==> src/rtl/cnt_pwm_pkg.sv <==
// Shared definitions for the counter-synchronised PWM controller.
//   state_t    : 2-bit controller state encoding
//   CNT_W_DEF  : default width of the system count and duty values
//   PCNT_W_DEF : default width of the completed-period counter
package cnt_pwm_pkg;

   localparam int CNT_W_DEF  = 4;
   localparam int PCNT_W_DEF = 8;

   typedef enum logic [1:0] {
      ST_IDLE  = 2'd0,
      ST_SYNC  = 2'd1,
      ST_RUN   = 2'd2,
      ST_DRAIN = 2'd3
   } state_t;

   // RUN and DRAIN both drive the PWM and count completed periods.
   function automatic logic is_active(input state_t s);
      return (s == ST_RUN) || (s == ST_DRAIN);
   endfunction

endpackage

==> src/rtl/duty_shadow_reg.sv <==
// Duty double buffer: a one-deep pending slot filled by a valid/ready
// handshake, and an active value that is only reloaded at a count wrap.
//   clk, rst  : system clock, async active-high reset
//   wrap      : one-clk strobe marking the start of a new period
//   duty_in   : requested duty, qualified by duty_vld
//   duty_rdy  : pending slot empty
//   duty_nxt  : duty value in force after this clk edge (active value,
//               or the pending value when it is promoted on this wrap)
module duty_shadow_reg #(
   parameter int W = 4
) (
   input  logic         clk,
   input  logic         rst,
   input  logic         wrap,
   input  logic [W-1:0] duty_in,
   input  logic         duty_vld,
   output logic         duty_rdy,
   output logic [W-1:0] duty_nxt
);

   logic         pend_full;
   logic [W-1:0] pend_val;
   logic [W-1:0] duty_act;

   assign duty_rdy = !pend_full;
   assign duty_nxt = (wrap && pend_full) ? pend_val : duty_act;

   // Promotion needs a full slot and a capture needs an empty one, so the
   // two updates to pend_full below never fire on the same clk. A value
   // captured on a wrap clk therefore waits for the following wrap.
   always_ff @(posedge clk or posedge rst) begin
      if (rst) begin
         pend_full <= 1'b0;
         pend_val  <= '0;
         duty_act  <= '0;
      end else begin
         if (wrap && pend_full) begin
            duty_act  <= pend_val;
            pend_full <= 1'b0;
         end
         if (duty_vld && !pend_full) begin
            pend_val  <= duty_in;
            pend_full <= 1'b1;
         end
      end
   end

endmodule

==> src/rtl/cnt_pwm_ctrl.sv <==
// PWM controller locked to an upstream free-running counter.
// Periods start at the counter wrap (15->0); duty changes land only on a
// wrap, and a stop request lets the current period finish first.
//   clk, rst     : system clock, async active-high reset
//   syscnt       : upstream free-running count
//   en           : run request (level)
//   duty_in/vld  : duty handshake input, duty_rdy = slot free
//   pwm_out      : registered PWM output
//   period_done  : one-clk pulse per completed period
//   period_cnt   : completed periods, modulo 2^PCNT_W
//   busy         : controller not idle
//
// state    | meaning
// ST_IDLE  | stopped, output low, period count held
// ST_SYNC  | enabled, waiting for the next wrap to start a period
// ST_RUN   | generating PWM periods
// ST_DRAIN | stop requested, finishing the current period
module cnt_pwm_ctrl
   import cnt_pwm_pkg::*;
#(
   parameter int CNT_W  = CNT_W_DEF,
   parameter int PCNT_W = PCNT_W_DEF
) (
   input  logic              clk,
   input  logic              rst,
   input  logic [CNT_W-1:0]  syscnt,
   input  logic              en,
   input  logic [CNT_W-1:0]  duty_in,
   input  logic              duty_vld,
   output logic              duty_rdy,
   output logic              pwm_out,
   output logic              period_done,
   output logic [PCNT_W-1:0] period_cnt,
   output logic              busy
);

   logic [CNT_W-1:0] syscnt_d;
   logic [CNT_W-1:0] duty_nxt;
   logic             wrap;
   state_t           state;
   state_t           state_nxt;

   assign wrap = (syscnt == '0) && (syscnt_d == '1);
   assign busy = (state != ST_IDLE);

   always_ff @(posedge clk or posedge rst) begin
      if (rst) syscnt_d <= '0;
      else     syscnt_d <= syscnt;
   end

   duty_shadow_reg #(.W(CNT_W)) u_shadow (
      .clk      (clk),
      .rst      (rst),
      .wrap     (wrap),
      .duty_in  (duty_in),
      .duty_vld (duty_vld),
      .duty_rdy (duty_rdy),
      .duty_nxt (duty_nxt)
   );

   always_comb begin
      state_nxt = state;
      case (state)
         ST_IDLE:  if (en)        state_nxt = ST_SYNC;
         ST_SYNC:  if (!en)       state_nxt = ST_IDLE;
                   else if (wrap) state_nxt = ST_RUN;
         ST_RUN:   if (!en)       state_nxt = ST_DRAIN;
         ST_DRAIN: if (en)        state_nxt = ST_RUN;
                   else if (wrap) state_nxt = ST_IDLE;
         default:                 state_nxt = ST_IDLE;
      endcase
   end

   // The compare uses the state and duty that apply from this edge on, so
   // the syscnt==0 slot of a period already belongs to that period: the
   // first RUN period is full-length and a new duty never leaks its first
   // slot from the old value.
   always_ff @(posedge clk or posedge rst) begin
      if (rst) begin
         state       <= ST_IDLE;
         pwm_out     <= 1'b0;
         period_done <= 1'b0;
         period_cnt  <= '0;
      end else begin
         state       <= state_nxt;
         pwm_out     <= is_active(state_nxt) && (syscnt < duty_nxt);
         period_done <= wrap && is_active(state);
         if (wrap && is_active(state))
            period_cnt <= period_cnt + PCNT_W'(1);
         else if (state == ST_IDLE && state_nxt == ST_SYNC)
            period_cnt <= '0;
      end
   end

endmodule

==> config.mk <==
export PLATFORM = ihp-sg13g2
export DESIGN_NAME = cnt_pwm_ctrl
export DESIGN_NICKNAME = d
export VERILOG_FILES = /design/src/rtl/cnt_pwm_pkg.sv /design/src/rtl/duty_shadow_reg.sv /design/src/rtl/cnt_pwm_ctrl.sv
export SDC_FILE = /design/constraint.sdc
export NUM_CORES = 1
export LEC_CHECK = 0
export BUFFER_PORTS_ARGS = -buffer_cell sg13g2_buf_2
export CORE_AREA = 18 18 85 88
export DETAILED_ROUTE_END_ITERATION = 16
export DIE_AREA = 0 0 103 106
export GPL_ROUTABILITY_DRIVEN = 0
export PLACE_DENSITY = 0.74
export SETUP_SLACK_MARGIN = 0.05
export SYNTH_ARGS = -nofsm -noshare
export SYNTH_HDL_FRONTEND = slang
export SYNTH_SLANG_ARGS = --single-unit
==> constraint.sdc <==
create_clock -name clk -period 1.17 [get_ports clk]
set_clock_uncertainty 0.2 [all_clocks]
set_input_delay 0.0585 -clock clk [delete_from_list [all_inputs] [get_ports clk]]
set_output_delay 0.0585 -clock clk [all_outputs]
set_load 0.02 [all_outputs]
==> summary.txt, run 1 <==
Global routing
  – Grt Metal2 use: around 15%
  – Gr usage total: 5.50%
  – Global route total overflow: 0
  – Global-route wire length before repair: between 6000 and 7000 µm
  – Initial antenna violation count: 0
  – Pin count of the biggest net entering global routing: 9
  – Most Used Layer, Global Route: Metal2
  – Metal3 GRT Util: 7.95%
  – Vias in the first global route: 1023
  – Metal4 Use GR: 0%

Place
  – Placement Cell Area: around 0.0024 mm²
  – Post-DP HPWL: around 2800 µm
  – Worst slack at placement: -0.0556 ns
  – Placed Cells: 146
  – # port buffers: 23

Routing
  – DR WL Metal3: between 1500 and 2000 µm
  – Vias: roughly 960
  – Wirelength per Cell: between 20 and 25 µm
  – Wl on Metal2: 2190 µm
  – DRC: 0
  – Post-route antenna net violation count: 0
  – Drt pass-1 iters: 4
  – Vias per cell: around 5.7
  – Routed wl Metal4: approximately 42 µm
  – WL final: 3870 µm
  – DRT iter0 DRCs: 71

Clocking
  – Clock transition at path regs: ~0.070 ns
  – CTS tree: done
  – Sink Count: 25
  – Clock tree root driver cell: buf_2
  – Clock Path Buffers: 2
  – Worst-Skew Late Latency: 0.21 ns
  – H-tree levels: 2
  – Num CTS Buffers: 5

Synthesis
  – Fraction of the mapped netlist area in simple logic gates: 15.7%
  – Syn Nets: between 100 and 150
  – Synth warn: 1
  – Ranking of synthesized cells by area: dfrbpq_1, mux2_1, o21ai_1
  – Xor and xnor area share after synthesis: 1.41%
  – Yosys top cell area share: between 50 and 60%
  – Fraction of synthesized area in multiplexers: 7.04%
  – Main synth FF type: dfrbpq_1
  – Mean post-synth cell area: ~19 µm²
  – Sequential area share after synthesis: 59.4%
  – Synth area leader: dfrbpq_1
  – Synthesized cell area: 0.00206 mm²
  – Synth cell types: 25
  – Compound-cell area share of the yosys netlist: between 10% and 20%
  – Number of synthesized register bits: 25
  – Largest family of logic cells by synthesized area: simple AND/OR/NAND/NOR gates
  – Mapped Cells: about 110

Run
  – Max cap viols: 0

Pwr
  – Cell area power density: between 600 and 700 mW/mm²
  – Combinational share of power: 11.5%
  – Reg power frac: between 70% and 80%
  – Internal Pwr Total: around 1400 µW
  – Leakage power: around 0.13 µW
  – Sw Share: between 10% and 20%
  – Max VDD drop: 6.77 mV
  – Switching pwr: 312 µW
  – Clock power frac: 15.9%

Die
  – Starting Density: about 45%
  – Std cell rows: 18
  – Die H: around 110 µm
  – Die ar.: between 0.01 and 0.015 mm²
  – DIE WIDTH: about 100 µm
  – Io pins: 24
  – Core box area: 0.00454 mm²
  – Tap cells: 0

Timing
  – Unrepaired setup endpoints after global routing: true
  – Setup violations, final: 12
  – Final worst-path setup slack: -0.0878 ns
  – Max-fanout violation count: 0
  – Min Tclk post-route: 1.26 ns
  – Final Cycle Share: 108%
  – Setup TNS: -0.535 ns
  – Final Hold Viols: 0
  – Final slew viol count: 0
  – Fmax: just under 800 MHz
  – Worst Tran Pin Value: around 0.25 ns
  – Slew HR: between 90% and 100%

Setup path
  – CP Max Fanout: 4
  – CP Launch Type: register
  – Critical path's slowest cell: and4_2
  – CP Data Required Time: between 1 and 1.5 ns
  – Crit-path cells: nor2b_2 > and4_2 > nand2_2 > inv_4 > nand4_1 > mux2_1
  – CP arrival: around 1.2 ns
  – CP Class: register to register
  – Setup crit end kind: register
  – Largest stage delay, worst path: about 0.22 ns

Finish
  – Area grow syn2layout: 33.2%
  – Storage element area: 0.00123 mm²
  – Most frequent cells in the layout: buf_2, dfrbpq_1, buf_1
  – Multi-input gate area: 778 µm²
  – Cell Count, Final, Fillers Out: 169
  – Share of cells above drive strength 1: roughly 30%
  – Inserted Diodes: 0
  – Final Instance Area: between 0.002 and 0.003 mm²
  – Commonest non-fill, non-tap cell in the layout: buf_2
  – Post-layout util: between 60% and 70%
  – Post-layout net count: 180
  – Fill cells: between 200 and 250

Run status
  – Violated checks: negative setup slack
  – Status: finished with violations

Min path
  – Min-Delay Path Class: primary input to register
==> worst paths after layout <==
path,start,endpoint,slack [ns],cells past startpoint
setup / recovery,syscnt_d[2],period_cnt[7],-0.09,6
hold / removal,syscnt[3],u_shadow.duty_act[3],0.004,5
setup reg to reg,syscnt_d[2],period_cnt[7],-0.09,6
hold reg to reg,state[0],state[0],0.12,1
max in group asynchronous,rst,syscnt_d[3],0.14,4
min in group asynchronous,rst,syscnt_d[2],0.32,3
==> cells in the mapped netlist, types with 4 or more instances <==
master    instances
o21ai_1           8
nand3_1           6
a21o_1            5
nand2_1           7
nor2_1            4
nand4_1           4
dfrbpq_1         25
mux2_1            8
inv_1            10
a21oi_1           5
==> power groups by stage <==
| stage | Sequential [µW] | Combinational [µW] | Clock [µW] |
|---|---|---|---|
| 6_report | 1260 | 201 | 277 |
| 5_1_grt | 1270 | 223 | 317 |
| 4_1_cts | 1260 | 200 | 286 |
| 3_5_place_dp | 1290 | 174 | 0 |
| 3_3_place_gp | 1290 | 169 | 0 |
| 2_1_floorplan | 1300 | 80.5 | 0 |
==> metrics by stage <==
| stage | hold slack (ns) | power [µW] |
|---|---|---|
| floorplan | -0.109 | 1380 |
| global placement | -0.0270 | 1450 |
| detailed placement | -0.0228 | 1460 |
| CTS | 0.00583 | 1750 |
| global route | 0.0240 | 1810 |
| finish | 0.00359 | 1740 |
==> area by class of cell <==
type	instances	area share (%)
sequential	25	44.9
multi-input combinational	68	28.3
clock buffer	5	1.65
timing repair buffer	57	22.2
inverter	11	2.38
clock inverter	3	0.594
==> registers in the layout, summed over array words and instances, names as in the netlist <==
signal and flops:
state 2, period_done 1, u_shadow.pend_full 1, u_shadow.duty_act 4, pwm_out 1, u_shadow.pend_val 4
syscnt_d 4, period_cnt 8
==> worst max-delay path, delay by kind of cell, from the launching register on <==
kind | cells | cell delay, ns
buffers and inverters | 1 | 0.04
DFF | 1 | 0.19
muxes | 1 | 0.16
and+or+nand+nor | 4 | 0.55
==> timing repair <==
action                     4_1_cts  5_1_grt
resized for setup                2        8
setup buffers                    3        1
hold endpoints to repair        18        0
pin swaps                        7        5
hold buffers                    11        0
setup endpoints to repair       13       17
==> cell families (layout without fill, tap and decap cells) <==
family,count (synthesis),in the layout
multiplexers,8,8
XOR/XNOR,2,2
AND/OR/NAND/NOR,35,35
flip-flops,25,25
AO/OA/AOI/OAI,23,23
buffers and inverters,13,76
==> per-layer routing <==
layer | up-vias | share of wire (%)
Metal2 | 433 | 57
Metal3 | 11 | 42
Metal1 | 519 | -
Metal5 | - | 0
Metal4 | 0 | 1.1
Note: power is estimated with default switching activity, not from simulation.
==> inputs of run 2 (changes only) <==
--- a/config.mk
+++ b/config.mk
@@ -6,11 +6,10 @@
 export NUM_CORES = 1
 export LEC_CHECK = 0
 export BUFFER_PORTS_ARGS = -buffer_cell sg13g2_buf_2
-export CORE_AREA = 18 18 85 88
+export CORE_AREA = 18 18 102 105
 export DETAILED_ROUTE_END_ITERATION = 16
-export DIE_AREA = 0 0 103 106
+export DIE_AREA = 0 0 120 123
 export GPL_ROUTABILITY_DRIVEN = 0
-export PLACE_DENSITY = 0.74
 export SETUP_SLACK_MARGIN = 0.05
 export SYNTH_ARGS = -nofsm -noshare
 export SYNTH_HDL_FRONTEND = slang
==> run 2 against run 1 <==
Net effect:
- the run still ends with negative setup slack unresolved
- maximum frequency up 1.0%
- via count down 2.8%
- global-route usage down 1.5 points
- hold slack better by 0.070 ns
- routed wire length up 0.39%
- setup slack better by 0.012 ns
- die area up 35%
- critical path type unchanged
==> summary.txt, run 2 (same netlist as run 1, synthesis figures left out) <==
Clocking
  – H-tree levels: 2 (unchanged)
  – CTS tree: done (unchanged)
  – Worst-Skew Late Latency: 0.20 ns (was 0.21 ns)
  – Sink Count: 25 (unchanged)
  – Clock transition at path regs: 0.05 ns (was 0.07 ns)
  – Num CTS Buffers: 5 (unchanged)
  – Clock Path Buffers: 2 (unchanged)
  – Clock tree root driver cell: buf_4 (was buf_2)

Global routing
  – Global-route wire length before repair: 6410 µm (was 6390 µm)
  – Grt Metal2 use: 9.92% (was 15.2%)
  – Initial antenna violation count: 0 (unchanged)
  – Metal4 Use GR: 0% (unchanged)
  – Most Used Layer, Global Route: Metal2 (unchanged)
  – Vias in the first global route: 1009 (was 1023)
  – Pin count of the biggest net entering global routing: 9 (unchanged)
  – Metal3 GRT Util: 6.32% (was 7.95%)
  – Gr usage total: 3.97% (was 5.50%)
  – Global route total overflow: 0 (unchanged)

Finish
  – Commonest non-fill, non-tap cell in the layout: buf_2 (unchanged)
  – Number of flip-flops in the largest register: 8 (unchanged)
  – Share of cells above drive strength 1: 27.1% (was 30.8%)
  – Inserted Diodes: 0 (unchanged)
  – Reg with most FFs: period_cnt (unchanged)
  – Fill cells: 442 (was 240)
  – Post-layout net count: 181 (was 180)
  – Area grow syn2layout: 34.6% (was 33.2%)
  – Most frequent cells in the layout: buf_2, dfrbpq_1, buf_1 (unchanged)

Routing
  – Vias per cell: 5.51 (was 5.70)
  – Vias: 936 (was 963)
  – DRC: 0 (unchanged)
  – WL final: 3880 µm (was 3870 µm)
  – Wirelength per Cell: 22.8 µm (was 22.9 µm)
  – Post-route antenna net violation count: 0 (unchanged)
  – DRT iter0 DRCs: 60 (was 71)
  – Drt pass-1 iters: 4 (unchanged)

Place
  – Worst slack at placement: -0.0761 ns (was -0.0556 ns)
  – Post-DP HPWL: 2950 µm (was 2810 µm)
  – # port buffers: 23 (unchanged)

Timing
  – Final worst-path setup slack: -0.0754 ns (was -0.0878 ns)
  – Final Cycle Share: 106% (was 108%)
  – Final slew viol count: 0 (unchanged)
  – Unrepaired setup endpoints after global routing: true (unchanged)
  – Final Hold Viols: 0 (unchanged)
  – Max-fanout violation count: 0 (unchanged)
  – Fmax: 803 MHz (was 795 MHz)
  – Setup violations, final: 11 (was 12)
  – Min Tclk post-route: 1.25 ns (was 1.26 ns)
  – Slew HR: 90.3% (was 90.0%)
  – Worst Tran Pin Value: 0.244 ns (was 0.250 ns)
  – Setup TNS: -0.483 ns (was -0.535 ns)
  – Hold_ws: 0.0738 ns (was 0.00359 ns)

Setup path
  – Worst r2r src: syscnt_d[3] (was syscnt_d[2])
  – CP Class: register to register (unchanged)
  – CP arrival: 1.13 ns (was 1.16 ns)
  – CP Launch Type: register (unchanged)
  – Crit path to: period_cnt[7] (unchanged)
  – R2R Path End: period_cnt[7] (unchanged)
  – CP Max Fanout: 5 (was 4)
  – Setup crit end kind: register (unchanged)
  – CP Data Required Time: 1.06 ns (was 1.07 ns)
  – Reg2Reg Setup Slack: -0.08 ns (was -0.09 ns)
  – Crit path launch: syscnt_d[3] (was syscnt_d[2])
  – Worst Reg-to-Reg Cells: 6 (unchanged)

Pwr
  – Max VDD drop: 4.23 mV (was 6.77 mV)
  – Leakage power: 0.276 µW (was 0.129 µW)
  – Cell area power density: 660 mW/mm² (was 634 mW/mm²)

Min path
  – Min-Delay Path Class: primary input to register (unchanged)

Die
  – Die ar.: 0.0148 mm² (was 0.0109 mm²)
  – Starting Density: 29.7% (was 45.4%)
  – Std cell rows: 22 (was 18)
  – DIE WIDTH: 120 µm (was 103 µm)
  – Die H: 123 µm (was 106 µm)
  – Tap cells: 0 (unchanged)
  – Core box area: 0.00695 mm² (was 0.00454 mm²)
  – Io pins: 24 (unchanged)

Run
  – Max cap viols: 0 (unchanged)

Run status
  – Violated checks: negative setup slack (unchanged)
  – Status: finished with violations (unchanged)
==> run 2: cell types whose count changed in the layout (fill, tap and decap cells not counted), moves of 2 or more <==
cell     delta
buf_4       +3
a21oi_1     +2
buf_8       +2
buf_1       +2
buf_2       -6
a21oi_2     -2
==> run 2: worst min-delay path by stage <==
| stage | startpoint | to | slack, ns | cells past startpoint |
|---|---|---|---|---|
| floorplan | syscnt[0] | syscnt_d[0] | -0.11 | 0 |
| global placement | syscnt[0] | syscnt_d[0] | -0.03 | 1 |
| detailed placement | syscnt[0] | syscnt_d[0] | -0.02 | 1 |
| CTS | syscnt[2] | pwm_out | 0.05 | 5 |
| global route | syscnt[0] | u_shadow.duty_act[3] | 0.09 | 6 |
| finish | syscnt[0] | u_shadow.duty_act[3] | 0.07 | 6 |
==> run 2: what timing repair did <==
action	in CTS	in global routing
cloned	0	0
resized for setup	5	4
hold buffers	11	0
setup buffers	2	1
endpoints found under the setup margin	12	14
endpoints found under the hold margin	19	0
pin swaps	5	2
==> run 2: layout make-up <==
cell class / count / area, µm² / share of cell area (%)
Timing Repair Buffer: 58 / 633 / 22.8
Inverter: 11 / 65.3 / 2.35
Clock buffer: 5 / 72.6 / 2.61
Sequential cell: 25 / 1230 / 44.4
Clock inverter: 3 / 16.3 / 0.588
Multi-Input combinational cell: 68 / 757 / 27.3
==> run 2: metrics by stage <==
stage | instances | total power [µW] | area, µm² | util [%]
floorplan | 106 | 1380 | 2080 | -
global placement | 148 | 1460 | 2410 | 34.7
detailed placement | 148 | 1470 | 2410 | 34.7
CTS | 169 | 1850 | 2730 | 39.3
global route | 170 | 1910 | 2780 | 40.0
finish | 170 | 1830 | 2780 | 40.0
==> run 2: per-layer routing <==
| metal | vias up | routed length (µm) |
|---|---|---|
| Metal1 | 520 | - |
| Metal2 | 404 | 2090 |
| Metal3 | 12 | 1760 |
| Metal4 | 0 | 37 |
| Metal5 | - | 0 |
==> run 2: critical path: stages (launching register included) <==
cell,delay [ns]
dfrbpq_1,0.17
nor2b_2,0.10
and4_2,0.23
nand2_2,0.10
inv_4,0.06
nand4_1,0.11
mux2_1,0.16
==> run 2: power breakdown <==
group          switching [µW]  internal, µW
logic                    96.8           103
clock network             195           166
registers                30.4          1240
